[src/rtl/washer_disp_ctrl.sv]
// Two-digit display controller for the washer: arbitrates error / mode preview / remaining time,
// converts the time to BCD with a sequential double-dabble and applies blinking.
module washer_disp_ctrl #(
   parameter int unsigned TICK_DIV  = 500000,
   parameter int unsigned MODE_HOLD = 6
) (
   input  logic       qclock,
   input  logic       rst_n,
   input  logic [6:0] time_val,
   input  logic       time_run,
   input  logic [3:0] mode_val,
   input  logic       mode_chg,
   input  logic [3:0] err_val,
   input  logic       err_act,
   output logic [3:0] code1,
   output logic [3:0] code2,
   output logic       busy
);

   localparam int unsigned TICK_W   = (TICK_DIV > 2) ? $clog2(TICK_DIV) : 1;
   localparam int unsigned TIME_W   = 7;
   localparam int unsigned BCD_W    = 8;
   localparam int unsigned ITER_W   = 3;
   localparam logic [TICK_W-1:0] TICK_MAX  = TICK_W'(TICK_DIV - 1);
   localparam logic [3:0]        HOLD_INIT = 4'(MODE_HOLD);
   localparam logic [TIME_W-1:0] TIME_MAX  = TIME_W'(99);
   localparam logic [ITER_W-1:0] ITER_LAST = ITER_W'(TIME_W - 1);
   localparam logic [3:0]        CODE_ERR  = 4'hE;
   localparam logic [3:0]        CODE_BLK  = 4'hF;

   typedef enum logic [1:0] {
      ST_IDLE  = 2'd0,
      ST_SHIFT = 2'd1,
      ST_WRITE = 2'd2
   } cvt_state_t;

   logic [TICK_W-1:0] tick_cnt;
   logic              tick_wrap;
   logic              phase;
   logic [3:0]        hold_cnt;

   cvt_state_t        state;
   logic [TIME_W-1:0] time_clamp;
   logic [TIME_W-1:0] last_val;
   logic [TIME_W-1:0] shreg;
   logic [BCD_W-1:0]  bcd_acc;
   logic [ITER_W-1:0] iter;
   logic [2:0]        tens_adj;
   logic [3:0]        units_adj;
   logic [3:0]        tens;
   logic [3:0]        units;

   logic [3:0]        sel_code1;
   logic [3:0]        sel_code2;

   // Free-running blink generator; phase 1 means blank
   assign tick_wrap = (tick_cnt == TICK_MAX);

   always_ff @(posedge qclock or negedge rst_n) begin
      if (!rst_n) begin
         tick_cnt <= '0;
         phase    <= 1'b0;
      end else if (tick_wrap) begin
         tick_cnt <= '0;
         phase    <= ~phase;
      end else begin
         tick_cnt <= tick_cnt + TICK_W'(1);
      end
   end

   // Mode preview hold, counted in blink half-periods; a fresh load beats a toggle
   always_ff @(posedge qclock or negedge rst_n) begin
      if (!rst_n) begin
         hold_cnt <= 4'd0;
      end else if (mode_chg) begin
         hold_cnt <= HOLD_INIT;
      end else if (tick_wrap && (hold_cnt != 4'd0)) begin
         hold_cnt <= hold_cnt - 4'd1;
      end
   end

   assign time_clamp = (time_val > TIME_MAX) ? TIME_MAX : time_val;

   // Double-dabble adjust; the tens nibble only needs its low 3 bits since the
   // top bit is shifted out and the clamped value keeps it below 10
   always_comb begin
      tens_adj  = bcd_acc[6:4];
      units_adj = bcd_acc[3:0];
      if (bcd_acc[7:4] >= 4'd5) begin
         tens_adj = 3'(bcd_acc[6:4] + 3'd3);
      end
      if (bcd_acc[3:0] >= 4'd5) begin
         units_adj = 4'(bcd_acc[3:0] + 4'd3);
      end
   end

   // Binary-to-BCD converter
   always_ff @(posedge qclock or negedge rst_n) begin
      if (!rst_n) begin
         state    <= ST_IDLE;
         last_val <= '0;
         shreg    <= '0;
         bcd_acc  <= '0;
         iter     <= '0;
         tens     <= 4'd0;
         units    <= 4'd0;
         busy     <= 1'b0;
      end else begin
         case (state)
            ST_IDLE: begin
               if (time_clamp != last_val) begin
                  shreg    <= time_clamp;
                  last_val <= time_clamp;
                  bcd_acc  <= '0;
                  iter     <= '0;
                  busy     <= 1'b1;
                  state    <= ST_SHIFT;
               end
            end
            ST_SHIFT: begin
               bcd_acc <= {tens_adj, units_adj, shreg[TIME_W-1]};
               shreg   <= {shreg[TIME_W-2:0], 1'b0};
               iter    <= iter + ITER_W'(1);
               if (iter == ITER_LAST) begin
                  state <= ST_WRITE;
               end
            end
            ST_WRITE: begin
               tens  <= bcd_acc[7:4];
               units <= bcd_acc[3:0];
               busy  <= 1'b0;
               state <= ST_IDLE;
            end
            default: begin
               busy  <= 1'b0;
               state <= ST_IDLE;
            end
         endcase
      end
   end

   // Source priority: error, then mode preview, then remaining time
   always_comb begin
      sel_code1 = CODE_BLK;
      sel_code2 = CODE_BLK;
      if (err_act) begin
         if (!phase) begin
            sel_code1 = CODE_ERR;
            sel_code2 = err_val;
         end
      end else if (hold_cnt != 4'd0) begin
         sel_code1 = 4'd0;
         sel_code2 = mode_val;
      end else if (!(phase && !time_run && ({tens, units} != 8'd0))) begin
         sel_code1 = tens;
         sel_code2 = units;
      end
   end

   always_ff @(posedge qclock or negedge rst_n) begin
      if (!rst_n) begin
         code1 <= CODE_BLK;
         code2 <= CODE_BLK;
      end else begin
         code1 <= sel_code1;
         code2 <= sel_code2;
      end
   end

endmodule

[config.mk]
export PLATFORM = asap7
export DESIGN_NAME = washer_disp_ctrl
export DESIGN_NICKNAME = d
export VERILOG_FILES = /design/src/rtl/washer_disp_ctrl.sv
export SDC_FILE = /design/constraint.sdc
export NUM_CORES = 1
export LEC_CHECK = 0
export BUFFER_PORTS_ARGS = -buffer_cell BUFx4_ASAP7_75t_R
export CORE_ASPECT_RATIO = 1.25
export CORE_MARGIN = 0.75
export CORE_UTILIZATION = 25
export CORNER = BC
export CTS_CLUSTER_SIZE = 8
export DETAILED_ROUTE_END_ITERATION = 10
export SLEW_MARGIN = 40
export SYNTH_ARGS = -nofsm -noshare
export SYNTH_HDL_FRONTEND = slang
export SYNTH_SLANG_ARGS = --single-unit
[constraint.sdc]
# times in ps, capacitances in fF
create_clock -name qclock -period 320 [get_ports qclock]
set_clock_uncertainty 10 [all_clocks]
set_input_delay 16 -clock qclock [delete_from_list [all_inputs] [get_ports qclock]]
set_output_delay 16 -clock qclock [all_outputs]
set_load 1 [all_outputs]
[asap7_excerpts/config.mk]
# Excerpt of asap7/config.mk
# The design's config.mk overrides what is set with ?=.
export DONT_USE_CELLS          = *x1p*_ASAP7* *xp*_ASAP7*
export DONT_USE_CELLS          += SDF* ICG*
export PLACE_DENSITY ?= 0.60
export MIN_ROUTING_LAYER       ?= M2
export MIN_CLK_ROUTING_LAYER   ?= M4
export MAX_ROUTING_LAYER       ?= M7
[asap7_excerpts/tech.lef]
# Excerpt of asap7/lef/asap7_tech_1x_201209.lef
LAYER M1
  TYPE ROUTING ;
  DIRECTION VERTICAL ;
  PITCH 0.036 ;
  WIDTH 0.018 ;
END M1
LAYER M2
  TYPE ROUTING ;
  DIRECTION HORIZONTAL ;
  WIDTH 0.018 ;
  PITCH 0.045 0.036 ;
END M2
LAYER M3
  TYPE ROUTING ;
  DIRECTION VERTICAL ;
  PITCH 0.036 ;
  WIDTH 0.018 ;
END M3
LAYER M4
  TYPE ROUTING ;
  DIRECTION HORIZONTAL ;
  PITCH 0.048 ;
  WIDTH 0.024 ;
END M4
LAYER M5
  TYPE ROUTING ;
  DIRECTION VERTICAL ;
  PITCH 0.048 ;
  WIDTH 0.024 ;
END M5
LAYER M6
  TYPE ROUTING ;
  DIRECTION HORIZONTAL ;
  PITCH 0.064 ;
  WIDTH 0.032 ;
END M6
LAYER M7
  TYPE ROUTING ;
  DIRECTION VERTICAL ;
  PITCH 0.064 ;
  WIDTH 0.032 ;
  TYPE ROUTING ;
  DIRECTION VERTICAL ;
END M7
# Excerpt of asap7/lef/asap7sc7p5t_28_R_1x_220121a.lef
SITE asap7sc7p5t
  CLASS CORE ;
  SIZE 0.054 BY 0.270 ;
END asap7sc7p5t
[asap7_excerpts/setRC.tcl]
# Excerpt of asap7/setRC.tcl
# Resistance in kohm and capacitance in fF, per um of wire. Final timing uses extracted values instead.
set_layer_rc -layer M2 -resistance 4.62311E-02 -capacitance 1.84542E-01
set_layer_rc -layer M3 -resistance 3.63251E-02 -capacitance 1.53955E-01
set_layer_rc -layer M4 -resistance 2.03083E-02 -capacitance 1.89434E-01
set_layer_rc -layer M5 -resistance 1.93005E-02 -capacitance 1.71593E-01
set_layer_rc -layer M6 -resistance 1.18619E-02 -capacitance 1.76146E-01
set_layer_rc -layer M7 -resistance 1.25311E-02 -capacitance 1.47030E-01
set_wire_rc -signal -resistance 3.23151E-02 -capacitance 1.73323E-01
set_wire_rc -clock -resistance 5.13971E-02 -capacitance 1.44549E-01
[asap7_excerpts/cells.lib]
/* Parts of the Liberty data used for synthesis and timing (excerpt, values as in the source).
   Cells: for some kinds of gate, the type with the most total area after synthesis of the first
   run. Some cells of the worst setup path after layout of the first run are included. Some of that
   path's arcs have their delay table, in full. Further tables are examples, with their first few
   index points only. Units and nominal conditions, the same in each file, are given once.
   Everything else is left out. */
/* asap7/lib/NLDM/asap7sc7p5t_AO_RVT_FF_nldm_211120.lib.gz */
library (asap7sc7p5t_AO_RVT_FF_nldm_211120) {
  delay_model : table_lookup;
  capacitive_load_unit (1,ff);
  leakage_power_unit : "1pW";
  time_unit : "1ps";
  voltage_unit : "1V";
  input_threshold_pct_fall : 50;
  input_threshold_pct_rise : 50;
  nom_temperature : 0;
  nom_voltage : 0.77;
  output_threshold_pct_fall : 50;
  output_threshold_pct_rise : 50;
  slew_lower_threshold_pct_fall : 10;
  slew_lower_threshold_pct_rise : 10;
  slew_upper_threshold_pct_fall : 90;
  slew_upper_threshold_pct_rise : 90;
  operating_conditions (PVT_0P77V_0C) {
    process : 1;
    temperature : 0;
    voltage : 0.77;
  }
  cell (AO21x1_ASAP7_75t_R) {
    area : 0.08748;
    leakage_power () {
      value : 82.0151;
    }
    pin (Y) {
      direction : output;
      function : "(A1 * A2) + (B)";
    }
    pin (A1) {
      direction : input;
      capacitance : 0.620008;
      rise_capacitance : 0.620008;
      fall_capacitance : 0.611597;
    }
    pin (A2) {
      direction : input;
      capacitance : 0.634173;
      rise_capacitance : 0.634173;
      fall_capacitance : 0.634001;
    }
    pin (B) {
      direction : input;
      capacitance : 0.634463;
      rise_capacitance : 0.626818;
      fall_capacitance : 0.634463;
    }
  }
}
/* asap7/lib/NLDM/asap7sc7p5t_INVBUF_RVT_FF_nldm_220122.lib.gz */
library (asap7sc7p5t_INVBUF_RVT_FF_nldm_211120) {
  cell (INVx1_ASAP7_75t_R) {
    area : 0.04374;
    leakage_power () {
      value : 32.6162;
    }
    pin (Y) {
      direction : output;
      function : "!A";
    }
    pin (A) {
      direction : input;
      capacitance : 0.683716;
      rise_capacitance : 0.683678;
      fall_capacitance : 0.683716;
    }
  }
}
/* asap7/lib/NLDM/asap7sc7p5t_OA_RVT_FF_nldm_211120.lib.gz */
library (asap7sc7p5t_OA_RVT_FF_nldm_211120) {
  cell (OA21x2_ASAP7_75t_R) {
    area : 0.10206;
    leakage_power () {
      value : 118.393;
    }
    pin (Y) {
      direction : output;
      function : "(A1 * B) + (A2 * B)";
    }
    pin (A1) {
      direction : input;
      capacitance : 0.618357;
      rise_capacitance : 0.61012;
      fall_capacitance : 0.618357;
    }
    pin (A2) {
      direction : input;
      capacitance : 0.64849;
      rise_capacitance : 0.64849;
      fall_capacitance : 0.648421;
    }
    pin (B) {
      direction : input;
      capacitance : 0.636321;
      rise_capacitance : 0.636321;
      fall_capacitance : 0.629252;
    }
  }
}
/* asap7/lib/NLDM/asap7sc7p5t_SIMPLE_RVT_FF_nldm_211120.lib.gz */
library (asap7sc7p5t_SIMPLE_RVT_FF_nldm_250407) {
  lu_table_template (delay_template_7x7) {
    variable_1 : input_net_transition;
    variable_2 : total_output_net_capacitance;
  }
  cell (AND2x2_ASAP7_75t_R) {
    area : 0.08748;
    pin (Y) {
      direction : output;
      function : "(A * B)";
      timing () {
        related_pin : "B";
        timing_sense : positive_unate;
        timing_type : combinational;
        cell_rise (delay_template_7x7) {
          index_1 ("5, 10, 20, 40, 80, 160, 320");
          index_2 ("1.44, 2.88, 5.76, 11.52, 23.04, 46.08, 92.16");
          values ( \
            "14.5526, 17.064, 21.3821, 29.3052, 44.6323, 75.0805, 135.871", \
            "16.0074, 18.5079, 22.8394, 30.7643, 46.0984, 76.553, 137.348", \
            "18.674, 21.1732, 25.5252, 33.439, 48.7714, 79.2408, 140.036", \
            "22.2, 24.7497, 29.1523, 37.1895, 52.5519, 83.0027, 143.811", \
            "26.787, 29.3834, 33.8191, 41.8233, 57.2419, 87.7866, 148.593", \
            "32.2677, 35.0826, 39.6322, 47.6557, 62.9111, 93.4601, 154.605", \
            "38.3376, 41.5458, 46.4652, 54.6509, 69.957, 100.328, 161.188" \
          );
        }
      }
    }
    pin (A) {
      direction : input;
      capacitance : 0.565527;
      rise_capacitance : 0.565527;
      fall_capacitance : 0.554236;
    }
    pin (B) {
      direction : input;
      capacitance : 0.577011;
      rise_capacitance : 0.576139;
      fall_capacitance : 0.577011;
    }
  }
  cell (NAND2x1_ASAP7_75t_R) {
    area : 0.08748;
    cell_leakage_power : 73.0228;
    leakage_power () {
      value : 73.0228;
    }
    pin (Y) {
      direction : output;
      function : "(!A) + (!B)";
    }
    pin (A) {
      direction : input;
      capacitance : 1.07898;
      rise_capacitance : 1.07898;
      fall_capacitance : 1.04531;
    }
    pin (B) {
      direction : input;
      capacitance : 1.08055;
      rise_capacitance : 1.07894;
      fall_capacitance : 1.08055;
    }
  }
  cell (OR5x1_ASAP7_75t_R) {
    area : 0.11664;
    pin (Y) {
      direction : output;
      function : "(A) + (B) + (C) + (D) + (E)";
      timing () {
        related_pin : "E";
        timing_sense : positive_unate;
        timing_type : combinational;
        cell_fall (delay_template_7x7) {
          index_1 ("5, 10, 20, 40, 80, 160, 320");
          index_2 ("0.72, 1.44, 2.88, 5.76, 11.52, 23.04, 46.08");
          values ( \
            "31.5083, 34.6834, 39.835, 48.3359, 63.0679, 90.3514, 143.77", \
            "32.3439, 35.5111, 40.6736, 49.1681, 63.9006, 91.1815, 144.6", \
            "33.7983, 36.968, 42.1233, 50.6051, 65.3382, 92.6386, 146.06", \
            "36.176, 39.3605, 44.5211, 53.0345, 67.7755, 95.0875, 148.482", \
            "39.1863, 42.4702, 47.7857, 56.4203, 71.3412, 98.781, 152.188", \
            "43.464, 46.8916, 52.3713, 61.2829, 76.4368, 104.05, 157.606", \
            "50.9656, 54.6716, 60.5459, 69.905, 85.5438, 113.487, 167.243" \
          );
        }
      }
    }
    pin (A) {
      direction : input;
      capacitance : 0.56734;
      rise_capacitance : 0.56734;
      fall_capacitance : 0.565436;
    }
    pin (B) {
      direction : input;
      capacitance : 0.522478;
      rise_capacitance : 0.511084;
      fall_capacitance : 0.522478;
    }
    pin (C) {
      direction : input;
      capacitance : 0.520474;
      rise_capacitance : 0.508527;
      fall_capacitance : 0.520474;
    }
    pin (D) {
      direction : input;
      capacitance : 0.52088;
      rise_capacitance : 0.508005;
      fall_capacitance : 0.52088;
    }
    pin (E) {
      direction : input;
      capacitance : 0.561649;
      rise_capacitance : 0.547954;
      fall_capacitance : 0.561649;
    }
  }
}
/* asap7/lib/NLDM/asap7sc7p5t_SEQ_RVT_FF_nldm_220123.lib */
library (asap7sc7p5t_SEQ_RVT_FF_nldm_220123) {
  lu_table_template (delay_template_7x7) {
    variable_1 : input_net_transition;
    variable_2 : total_output_net_capacitance;
  }
  power_lut_template (passive_power_template_7x1) {
    variable_1 : input_transition_time;
  }
  cell (DFFASRHQNx1_ASAP7_75t_R) {
    area : 0.37908;
    leakage_power () {
      value : 190.671;
    }
    pin (QN) {
      direction : output;
      function : "IQN";
      timing () {
        related_pin : "CLK";
        timing_sense : non_unate;
        timing_type : rising_edge;
        cell_fall (delay_template_7x7) {
          index_1 ("5, 10, 20, 40, 80, 160, 320");
          index_2 ("0.72, 1.44, 2.88, 5.76, 11.52, 23.04, 46.08");
          values ( \
            "36.5224, 40.4407, 46.7566, 56.3899, 71.9257, 99.6584, 153.253", \
            "38.0546, 41.9779, 48.2945, 57.9249, 73.4601, 101.169, 154.744", \
            "40.8568, 44.7739, 51.0991, 60.73, 76.2625, 103.966, 157.508", \
            "45.0069, 48.9207, 55.2367, 64.8754, 80.4174, 108.155, 161.747", \
            "50.5199, 54.4289, 60.7485, 70.3828, 85.9414, 113.695, 167.257", \
            "57.7569, 61.6462, 67.9493, 77.5765, 93.1119, 120.851, 174.49", \
            "66.8251, 70.6945, 76.9778, 86.5942, 102.135, 129.85, 183.41" \
          );
        }
      }
    }
    pin (CLK) {
      direction : input;
      capacitance : 0.503152;
      rise_capacitance : 0.503152;
      fall_capacitance : 0.502958;
      internal_power () {
        when : "(!D * !RESETN * !SETN * !QN)";
        rise_power (passive_power_template_7x1) {
          index_1 ("5, 10");
          values ( \
            "0.3345, 0.32966" \
          );
        }
      }
    }
    pin (D) {
      direction : input;
      capacitance : 0.623429;
      rise_capacitance : 0.623429;
      fall_capacitance : 0.620511;
    }
    pin (RESETN) {
      direction : input;
      capacitance : 0.802909;
      rise_capacitance : 0.802909;
      fall_capacitance : 0.800303;
    }
    pin (SETN) {
      direction : input;
      capacitance : 1.16446;
      rise_capacitance : 1.16211;
      fall_capacitance : 1.16446;
    }
    ff (IQN,IQNN) {
      clear : "!SETN";
      clocked_on : "CLK";
      next_state : "!D";
      preset : "!RESETN";
    }
  }
}
# The excerpt's cells in the synthesized netlist of the first run
[synth_cell_usage]
columns = ["cell", "count", "total_area_um2"]
rows = [
  ["DFFASRHQNx1", 68, 25.777],
  ["OA21x2", 27, 2.756],
  ["NAND2x1", 30, 2.624],
  ["AO21x1", 25, 2.187],
  ["INVx1", 41, 1.793],
  ["AND2x2", 20, 1.750],
  ["OR5x1", 4, 0.467],
  ["other types (24)", 122, 13.836],
  ["total", 337, 51.190],
]

# Cell delays on the worst setup path of the routed design of the first run
# Extracted parasitics: loads include the wires, and delays are computed at the effective capacitance, not at the whole load.
[layout_launch]
kind = "reg2reg"
launch_clk_at_ps = 45.5
[layout_arcs]
columns = ["cell", "arc", "edges", "input_wire_delay_ps", "input_transition_ps", "load_cap_fF", "cell_delay_ps"]
rows = [
  ["DFFASRHQNx1", "CLK -> QN", "rise -> fall", 0.0, 14.9, 4.62, 55.1],
  ["OR5x1", "C -> Y", "fall -> fall", 0.4, 37.6, 5.45, 50.9],
  ["OR5x1", "D -> Y", "fall -> fall", 0.8, 37.0, 4.43, 48.6],
  ["OR5x1", "E -> Y", "fall -> fall", 0.4, 32.0, 3.18, 44.4],
  ["OR2x6", "B -> Y", "fall -> fall", 0.1, 24.9, 3.58, 23.3],
  ["XOR2x2", "B -> Y", "fall -> rise", 0.2, 9.4, 0.74, 23.9],
  ["AND2x2", "B -> Y", "rise -> rise", 0.1, 7.3, 0.80, 14.1],
]
[layout_capture]
arrival_ps = 307.8
t_required_ps = 344.0
path_slack_ps = 36.2

==> results of run 1 <==
## metal layers
metal | track usage | vias up
M6 | 0 | 0
M3 | 0.09956 | 105
M5 | 0.01977 | 0
M1 | - | 1314
M7 | 0 | -
M2 | 0.09465 | 1890
M4 | 0.01374 | 27
## where the power goes
part / internal (mW) / leakage [nW] / switching (mW) / total (mW)
registers: 0.383 / 7.62 / 0.0944 / 0.478
clock network: 0.115 / 1.24 / 0.110 / 0.225
logic: 0.243 / 20.2 / 0.192 / 0.435
total: 0.742 / 29.1 / 0.396 / 1.14
## worst max path at each step
stage | from | endpoint | slack [ps] | cells past startpoint
floorplan | tick_cnt[0]$_DFF_PN0_ | tick_cnt[16]$_DFF_PN0_ | 49 | 6
global placement | tick_cnt[0]$_DFF_PN0_ | tick_cnt[16]$_DFF_PN0_ | 42 | 6
detailed placement | tick_cnt[0]$_DFF_PN0_ | tick_cnt[16]$_DFF_PN0_ | 37 | 6
CTS | tick_cnt[0]$_DFF_PN0_ | tick_cnt[16]$_DFF_PN0_ | 36 | 6
global route | tick_cnt[0]$_DFF_PN0_ | tick_cnt[16]$_DFF_PN0_ | 28 | 6
finish | tick_cnt[0]$_DFF_PN0_ | tick_cnt[16]$_DFF_PN0_ | 36 | 6
## through the flow
| step | power [mW] | hold slack [ps] |
|---|---|---|
| 2_1_floorplan | 0.8585 | -19.79 |
| 3_3_place_gp | 0.9062 | 27.98 |
| 3_5_place_dp | 0.9118 | 28.03 |
| 4_1_cts | 1.145 | 1.293 |
| 5_1_grt | 1.184 | 0.7963 |
| 6_report | 1.138 | -1.911 |
## cells by family after synthesis
family	count (synthesis)	share of synthesized area
xor+xnor	16	0.05041
buf+inv	54	0.05355
simple gates	105	0.1908
flops	68	0.5036
other cells	1	0.0008545
compound gates	93	0.2008
## area by class of cell
| type | count | area, sq um |
|---|---|---|
| well taps | 118 | 3.441 |
| flip-flops and latches | 68 | 25.78 |
| repair buffers | 57 | 4.972 |
| clock inverters | 1 | 0.07290 |
| clock buffers | 14 | 1.545 |
| inverters | 41 | 1.793 |
| multi-input cells | 214 | 22.63 |
| tie cells | 68 | 2.974 |
| fillers | 913 | 139.8 |
## worst min-delay path, stage by stage
cell and delay (ps):
BUFx2 10, BUFx2 11, BUFx4 31
## sequential cells by signal (all words and copies together), names as in the netlist, 2 cells and up
| name | cells |
|---|---|
| code2 | 4 |
| units | 4 |
| tick_cnt | 19 |
| shreg | 7 |
| tens | 4 |
| iter | 3 |
| last_val | 7 |
| bcd_acc | 8 |
| code1 | 4 |
| hold_cnt | 4 |
| state | 2 |
## what timing repair did
item,4_1_cts,5_1_grt
resized for setup,0,0
endpoints found under the setup margin,0,0
hold buffers,28,1
endpoints found under the hold margin,82,1
## placed cells by master, fill, tap and decap left out, types with 2 or more instances in the layout
master and n:
TIEHIx1 68, INVx1 41, BUFx4 37, AO32x1 6, AND3x1 10, OA21x2 27, OR5x1 4, OA22x2 5
OR4x1 3, OR2x2 3, NAND2x1 30, NOR2x1 11, AND2x2 20, XOR2x2 11, AND5x1 3, BUFx2 32
XNOR2x2 4, OAI21x1 13, OR3x1 15, AND4x1 2, AO31x2 3, NOR3x1 2, DFFASRHQNx1 68, AO21x1 25
OAI22x1 2, OA211x2 7, AOI21x1 3
==> summary.txt, run 1 <==
Routing
  – ANT nets after route: 0
  – Post-Route WL: 889 microns
  – Routed len/inst: ~1.5 microns
  – Post-route DRC: 0
  – Via Count: 3,336
  – 1st-iter DRT viols: between 80 and 90
  – DR WL M3: 475 microns
  – DR top layer: M5
  – Wl on M2: roughly 340 microns
  – M4 wire length: ~46 microns
  – Post-DR vias/cell: roughly 5.7
  – TritonRoute pass-1 iters: 3

Global routing
  – GRT overflow: 0
  – Gr usage total: 0.04664
  – Vias in the first global route: around 3,300
  – Largest net degree at the start of global routing: 54
  – First-pass GRT wire length: between 1000 and 1500 microns

Logic synthesis
  – Ys flop type: DFFASRHQNx1
  – Cells after synthesis: about 340
  – Most frequent cells after synthesis: DFFASRHQNx1, INVx1, NAND2x1
  – Mapped Area: roughly 51 sq um
  – Ys async rst share: 1.000
  – Synth warn: 1
  – Seq/Total Area, Yosys: 0.5036
  – Synthesized flop and latch total: just under 70
  – Yosys top cell area share: 0.5036
  – Syn_area_per_cell: ~0.15 sq um
  – Top-count cell post-synth: DFFASRHQNx1
  – Top post-synthesis cells by area: DFFASRHQNx1, OA21x2, NAND2x1
  – Synth area leader: DFFASRHQNx1
  – Netlist cell types: 31

Critical path
  – Worst Path Arrival: 308 ps
  – Cell chain of the critical path: OR5x1 -> OR5x1 -> OR5x1 -> OR2x6 -> XOR2x2 -> AND2x2
  – CP most frequent cell: OR5x1
  – Worst-case reg-to-reg path depth: 6
  – Setup slack, reg-to-reg: roughly 36 ps
  – R2r endpoint: tick_cnt[16]$_DFF_PN0_
  – Critical path fanouts, max: 7
  – Slowest CP cell: DFFASRHQNx1
  – Worst Path Buf+Inv: 0
  – WS Path Type: flip-flop to flip-flop
  – Top Family by Delay on Critical Path: simple AND/OR/NAND/NOR gates
  – Endpoint class of the critical path: flip-flop
  – Startpoint Class: flip-flop
  – RR Startpoint: tick_cnt[0]$_DFF_PN0_
  – Worst EP required: around 340 ps
  – Crit-path max cell delay: 55 ps

STA
  – Setup TNS: 0 ps
  – Hold Fails Final Rpt: 3
  – F_max: ~3500 MHz
  – Minimum clock period: roughly 280 ps
  – Slew @ Worst Pin: about 140 ps
  – Fin crit share: 0.8869
  – Worst hold slack: -1.911 ps
  – Setup Viol. Count Final: 0
  – Worst slew margin: 0.5609
  – Pins over their slew limit: 0
  – Worst setup margin: about 36 ps
  – RSZ-0062 raised after global routing: no

Pwr
  – Maximum VDD drop: 4279 uV
  – Pwr dens: approximately 18,000 nW/um^2
  – LEAKAGE: around 29 nW

Placed design
  – Worst slack, placed: approximately 37 ps
  – Hpwl dp: 616 microns
  – Inst Count DP: roughly 540
  – Input/output buffers: 28
  – GPL Wtd Cong: a little over 0.5
  – Post-DP Area: ~60 sq um

Clock network
  – Bufs on Longest Clock Path: 2
  – Clock Latency Late Sink: around 47 ps
  – CTS tree: done
  – CTS Root Cell: BUFx4
  – Setup Buffers After CTS: 0
  – H-tree levels: 3
  – CTS Buf Count: 9
  – Clock Pin Slew Worst Setup and Hold Paths: about 16 ps
  – Clock sinks: around 70

Cells and area
  – Fin util: 0.3113
  – Share of cells above drive strength 1: 0.3326
  – Nets: approximately 480
  – Design area: around 63 sq um
  – N_diodes: 0
  – Final Non-Filler Cells: between 500 and 600
  – Area Growth Syn to Fin: 23.47%

Floorplan
  – Core Region: 203.0 sq um
  – Die Area: about 250 sq um
  – Number of core rows: just under 60
  – Ports: 29
  – Die H: roughly 17 microns
  – Starting density of the core: 0.2522
  – Die Width: roughly 14 microns

Outcome
  – Failing checks: negative hold slack
  – Status: finished, violations left

Job
  – Max Cap Viol: 0

Min path
  – Hold Crit Class: input port to asynchronous set/reset pin
(Power assumes the default switching activity.)
==> inputs of run 2 (changes only) <==
Settings changed: CORE_MARGIN 0.75 to unset.
==> run 2 against run 1 <==
Compared with the run above:
- the flow still finishes with violations (negative hold slack)
- cell area is 0.42% higher
- first-iteration DRC count is 2.4% lower
- core utilization is 0.67 points higher
- combinational power hardly changed
- count of clock-buffer cells in the layout stayed put
- via count is 1.3% higher
- sequential power hardly changed
- routed wire length is 1.8% lower
- non-clock buffer count is 1 lower
- critical path depth stayed put
- sequential share of layout area is 0.17 points lower
- critical path type unchanged
- critical endpoint unchanged
- highest routed layer unchanged
==> summary.txt, run 2 (synthesis gave the netlist of run 1 again) <==
Outcome
  – Status: finished, violations left
  – Failing checks: negative hold slack

Critical path
  – Critical path fanouts, max: 7 (unchanged)
  – CP most frequent cell: OR5x1
  – Startpoint Class: flip-flop
  – R2r endpoint: tick_cnt[16]$_DFF_PN0_
  – WS Path Type: flip-flop to flip-flop
  – Worst Path Arrival: 305 ps (-3 ps)
  – Top Family by Delay on Critical Path: simple AND/OR/NAND/NOR gates
  – Setup slack, reg-to-reg: 39 ps (+3 ps)
  – Crit-path max cell delay: 55 ps (about the same)
  – Worst EP required: 344 ps (about the same)
  – Cell chain of the critical path: OR5x1 -> OR5x1 -> OR5x1 -> OR2x6 -> XOR2x2 -> AND2x2
  – Slowest CP cell: DFFASRHQNx1
  – Worst Path Buf+Inv: 0 (unchanged)
  – Worst-case reg-to-reg path depth: 6 (unchanged)
  – RR Startpoint: tick_cnt[0]$_DFF_PN0_
  – Endpoint class of the critical path: flip-flop

Job
  – Max Cap Viol: 0 (unchanged)

STA
  – Worst slew margin: 0.5560 (-0.004809)
  – Setup TNS: 0 ps (unchanged)
  – Slew @ Worst Pin: 142.1 ps (+1.539 ps)
  – Fin crit share: 0.8779 (-0.008988)
  – Minimum clock period: 280.9 ps (-2.876 ps)
  – RSZ-0062 raised after global routing: no
  – Setup Viol. Count Final: 0 (unchanged)
  – Pins over their slew limit: 0 (unchanged)
  – Worst setup margin: 39.06 ps (+2.876 ps)
  – Hold Fails Final Rpt: 2 (-1)
  – Worst hold slack: -5.080 ps (-3.169 ps)
  – F_max: 3559 MHz (+1.0%)

Cells and area
  – Nets: 478 (-0.21%)
  – Sequential cell area: 25.78 sq um (unchanged)
  – Max reg flops: 19 (unchanged)
  – Area Growth Syn to Fin: 23.98%
  – Largest reg by FF count: tick_cnt
  – N_diodes: 0 (unchanged)
  – Top Registers: tick_cnt (19), bcd_acc (8)
  – Fillers: 927 (+1.5%)
  – Commonest non-fill, non-tap cells in the layout: DFFASRHQNx1, TIEHIx1, INVx1, BUFx4, NAND2x1
  – Final Non-Filler Cells: 579 (-0.34%)
  – Share of cells above drive strength 1: 0.3326 (unchanged)
  – Design area: 63.47 sq um (+0.42%)
  – Multi-input logic area: 22.63 sq um (unchanged)

Floorplan
  – Number of core rows: 58 (-1.7%)
  – Die Width: 14.80 microns (+3.5%)
  – Die Area: 266.3 sq um (+6.5%)
  – Ports: 29 (unchanged)
  – Core Region: 199.6 sq um (-1.7%)
  – Die H: 18.00 microns (+2.9%)
  – Starting density of the core: 0.2565 (+0.004348)

Clock network
  – CTS Buf Count: 9 (unchanged)
  – Clock sinks: 68 (unchanged)
  – Clock Latency Late Sink: 47 ps (about the same)
  – CTS Root Cell: BUFx4
  – Bufs on Longest Clock Path: 2 (unchanged)
  – Setup Buffers After CTS: 0 (unchanged)
  – CTS tree: done
  – Clock Pin Slew Worst Setup and Hold Paths: 17 ps (about the same)
  – H-tree levels: 3 (unchanged)

Routing
  – Post-Route WL: 873 microns (-1.8%)
  – Routed len/inst: 1.508 microns (-1.5%)
  – M4 wire length: 56 microns (+22%)
  – 1st-iter DRT viols: 80 (-2.4%)
  – TritonRoute pass-1 iters: 4 (+1)
  – Post-route DRC: 0 (unchanged)
  – Wl on M2: 351 microns (+2.9%)
  – Via Count: 3,380 (+1.3%)
  – ANT nets after route: 0 (unchanged)
  – DR WL M3: 439 microns (-7.6%)
  – Post-DR vias/cell: 5.838 (+1.7%)

Pwr
  – LEAKAGE: 29.41 nW (+1.2%)
  – Pwr dens: 18,490 nW/um^2 (+2.7%)
  – Maximum VDD drop: 3933 uV (-8.1%)

Global routing
  – Gr usage total: 0.04320 (-0.003446)
  – Vias in the first global route: 3,260 (-1.5%)
  – GRT overflow: 0 (unchanged)
  – First-pass GRT wire length: 1484 microns (-0.74%)
  – Largest net degree at the start of global routing: 53 (-1.9%)

Placed design
  – Post-DP Area: 59.41 sq um (about the same)
  – GPL Wtd Cong: 0.5204 (+0.58%)
  – Hpwl dp: 603.9 microns (-2.0%)
  – Input/output buffers: 28 (unchanged)
  – Worst slack, placed: 39.59 ps (+2.663 ps)
  – Inst Count DP: 535 (-0.37%)

Min path
  – Hold Crit Class: input port to asynchronous set/reset pin
-- run 2: cell types whose count changed in the layout (fill, tap and decap cells not counted), sizes merged --
cell,delta
INV,+1
BUF,-1
-- run 2: through the flow --
step,power [mW],util
final,1.173,0.3180
after global routing,1.219,0.3180
after CTS,1.180,0.3180
after detailed placement,0.9116,0.2977
after global placement,0.9066,0.2977
after floorplan,0.8585,-
-- run 2: layer usage --
| layer | up-vias | share of wire | global-route usage |
|---|---|---|---|
| M6 | 0 | 0 | 0 |
| M7 | - | 0 | 0 |
| M2 | 1914 | 0.40 | 0.09369 |
| M5 | 0 | 0.029 | 0.01860 |
| M1 | 1313 | - | - |
| M3 | 134 | 0.50 | 0.08623 |
| M4 | 19 | 0.064 | 0.01350 |
-- run 2: area by class of cell --
class / instances / area share
flip-flops and latches: 68 / 0.4062
multi-input cells: 214 / 0.3565
repair buffers: 56 / 0.07719
well taps: 116 / 0.05330
tie cells: 68 / 0.04686
clock buffers: 14 / 0.02918
inverters: 41 / 0.02826
clock inverters: 2 / 0.002527
-- run 2: how the worst max path moves through the flow --
| stage | to | cells past startpoint | start |
|---|---|---|---|
| 2_1_floorplan | tick_cnt[16]$_DFF_PN0_ | 6 | tick_cnt[0]$_DFF_PN0_ |
| 5_1_grt | tick_cnt[16]$_DFF_PN0_ | 6 | tick_cnt[0]$_DFF_PN0_ |
| 4_1_cts | tick_cnt[16]$_DFF_PN0_ | 6 | tick_cnt[0]$_DFF_PN0_ |
| 3_3_place_gp | tick_cnt[16]$_DFF_PN0_ | 6 | tick_cnt[0]$_DFF_PN0_ |
| 6_report | tick_cnt[16]$_DFF_PN0_ | 6 | tick_cnt[0]$_DFF_PN0_ |
| 3_5_place_dp | tick_cnt[16]$_DFF_PN0_ | 6 | tick_cnt[0]$_DFF_PN0_ |
-- run 2: timing repair --
| action | CTS | global route |
|---|---|---|
| hold buffers | 28 | 0 |
| setup endpoints to repair | 0 | 0 |
| resized for setup | 0 | 0 |
| hold endpoints to repair | 82 | 0 |
-- run 2: worst reg2reg max path, stage by stage, from the launching register on --
cell	delay [ps]
DFFASRHQNx1	55
OR5x1	51
OR5x1	49
OR5x1	44
OR2x6	23
XOR2x2	24
AND2x2	14
-- run 2: where the power goes --
part | switching [mW] | internal (mW) | total, mW
clock | 0.115 | 0.147 | 0.262
sequential | 0.0942 | 0.383 | 0.477
combinational | 0.191 | 0.243 | 0.434
total | 0.400 | 0.773 | 1.17
==> inputs of run 3 (changes only) <==
Settings changed: RECOVER_POWER set to 25.
==> run 3 against run 2 <==
Compared with the run above:
- highest routed layer unchanged
- largest cell class unchanged
- core utilization hardly changed
- routed wire length stayed put
- the flow now finishes without violations
- via count stayed put
- non-clock buffer count stayed put
==> summary.txt, run 3 (synthesis gave the netlist of run 1 again) <==
Routing
  – Routed len/inst: 1.508 microns (unchanged)
  – Via Count: 3,380 (unchanged)
  – Post-DR vias/cell: 5.838 (unchanged)
  – ANT nets after route: 0 (unchanged)
  – TritonRoute pass-1 iters: 4 (unchanged)
  – 1st-iter DRT viols: 80 (unchanged)
  – Post-route DRC: 0 (unchanged)
  – Post-Route WL: 873 microns (unchanged)

Critical path
  – Slowest CP cell: DFFASRHQNx1
  – Worst setup startpoint: tick_cnt[0]$_DFF_PN0_
  – WS Path Type: flip-flop to flip-flop
  – Worst Path Arrival: 305 ps (about the same)
  – Top Family by Delay on Critical Path: simple AND/OR/NAND/NOR gates
  – Worst EP required: 344 ps (about the same)
  – Endpoint class of the critical path: flip-flop
  – Critical path fanouts, max: 7 (unchanged)
  – RR Startpoint: tick_cnt[0]$_DFF_PN0_
  – Worst Path Buf+Inv: 0 (unchanged)
  – Cell chain of the critical path: OR5x1 -> OR5x1 -> OR5x1 -> OR2x6 -> XOR2x2 -> AND2x2
  – CP most frequent cell: OR5x1
  – Startpoint Class: flip-flop
  – Crit-path max cell delay: 55 ps (about the same)

Clock network
  – Post_cts resized: 0 (unchanged)
  – CTS Buf Count: 9 (unchanged)
  – CTS Root Cell: BUFx4
  – Clock Pin Slew Worst Setup and Hold Paths: 16 ps (about the same)
  – Bufs on Longest Clock Path: 2 (unchanged)
  – CTS tree: done
  – Clock Latency Late Sink: 47 ps (about the same)
  – H-tree levels: 3 (unchanged)
  – Clock sinks: 68 (unchanged)

Floorplan
  – Number of core rows: 58 (unchanged)
  – Die H: 18.00 microns (unchanged)
  – Die Width: 14.80 microns (unchanged)
  – Die Area: 266.3 sq um (unchanged)
  – Core Region: 199.6 sq um (unchanged)
  – Starting density of the core: 0.2565 (unchanged)
  – Ports: 29 (unchanged)

STA
  – Pins over their slew limit: 0 (unchanged)
  – Setup TNS: 0 ps (unchanged)
  – Hold Fails Final Rpt: 0 (-2)
  – Minimum clock period: 280.9 ps (unchanged)
  – RSZ-0062 raised after global routing: no
  – F_max: 3559 MHz (unchanged)
  – Worst slew margin: 0.3457 (-0.2103)
  – Slew @ Worst Pin: 209.4 ps (+67.30 ps)
  – Fin crit share: 0.8779 (unchanged)
  – Setup Viol. Count Final: 0 (unchanged)

Placed design
  – Input/output buffers: 28 (unchanged)
  – Hpwl dp: 603.9 microns (unchanged)
  – Post-DP Area: 59.41 sq um (unchanged)
  – GPL Wtd Cong: 0.5204 (unchanged)

Cells and area
  – Nets: 478 (unchanged)
  – Largest reg by FF count: tick_cnt
  – Max reg flops: 19 (unchanged)
  – Commonest non-fill, non-tap cells in the layout: DFFASRHQNx1, TIEHIx1, INVx1, BUFx4, NAND2x1
  – Area Growth Syn to Fin: 23.93% (about the same)
  – Fillers: 928 (+0.11%)
  – Design area: 63.44 sq um (about the same)
  – N_diodes: 0 (unchanged)
  – Share of cells above drive strength 1: 0.3326 (unchanged)
  – Top Registers: tick_cnt (19), bcd_acc (8)

Global routing
  – Largest net degree at the start of global routing: 53 (unchanged)
  – GRT overflow: 0 (unchanged)
  – First-pass GRT wire length: 1484 microns (unchanged)
  – Gr usage total: 0.04320 (unchanged)
  – Vias in the first global route: 3,260 (unchanged)

Pwr
  – Maximum VDD drop: 3934 uV (about the same)
  – LEAKAGE: 29.38 nW (-0.11%)
  – Pwr dens: 18,500 nW/um^2 (about the same)

Job
  – Max Cap Viol: 0 (unchanged)

Min path
  – Hold Crit Class: input port to flip-flop
  – Hold Crit Start: mode_val[2]

Outcome
  – Status: completed
[run 3: worst paths after layout]
path | end | slack [ps] | cells after the start
max reg2reg | tick_cnt[16]$_DFF_PN0_ | 39 | 6
min | code2[2]$_DFF_PN1_ | 3 | 4
max in group asynchronous | state[1]$_DFFE_PN0P_ | 207 | 4
max | tick_cnt[16]$_DFF_PN0_ | 39 | 6
min reg2reg | bcd_acc[0]$_DFFE_PN0P_ | 31 | 1
min in group asynchronous | tick_cnt[9]$_DFF_PN0_ | 13 | 3
[run 3: power by group]
part           switching (mW)  internal [mW]  total, mW
Sequential             0.0942          0.383      0.477
Clock                   0.115          0.147      0.262
Combinational           0.191          0.243      0.434
[run 3: layout make-up]
| type | count | area [sq um] | area share |
|---|---|---|---|
| clock inverters | 2 | 0.1604 | 0.002528 |
| tie cells | 68 | 2.974 | 0.04689 |
| flip-flops and latches | 68 | 25.78 | 0.4063 |
| well taps | 116 | 3.383 | 0.05332 |
| inverters | 41 | 1.793 | 0.02827 |
| repair buffers | 56 | 4.870 | 0.07676 |
| clock buffers | 14 | 1.852 | 0.02919 |
| multi-input cells | 214 | 22.63 | 0.3567 |
[run 3: through the flow]
| stage | util | hold WS (ps) | std cells | setup slack (ps) | total power [mW] |
|---|---|---|---|---|---|
| 2_1_floorplan | - | -19.79 | 404 | 49.02 | 0.8585 |
| 3_3_place_gp | 0.2977 | 28.02 | 535 | 41.94 | 0.9066 |
| 3_5_place_dp | 0.2977 | 27.91 | 535 | 39.59 | 0.9116 |
| 4_1_cts | 0.3180 | 1.021 | 579 | 38.77 | 1.180 |
| 5_1_grt | 0.3179 | 0.3338 | 579 | 33.95 | 1.219 |
| 6_report | 0.3179 | 2.923 | 579 | 39.06 | 1.173 |
[run 3: what timing repair did]
action                                  4_1_cts  5_1_grt
hold buffers                                 28        0
endpoints found under the hold margin        82        0
setup buffers                                 0        0
endpoints found under the setup margin        0        0
[run 3: layer usage]
layer,global-route usage,routed length (microns),vias up
M6,0,0,0
M4,0.01350,56,19
M5,0.01860,25,0
M7,0,0,-
M1,-,-,1313
M3,0.08623,439,134
M2,0.09369,352,1914
[run 3: worst min-delay path: cells and delay by family]
family | cells | cell delay [ps]
buf+inv | 2 | 28
compound gates | 2 | 28
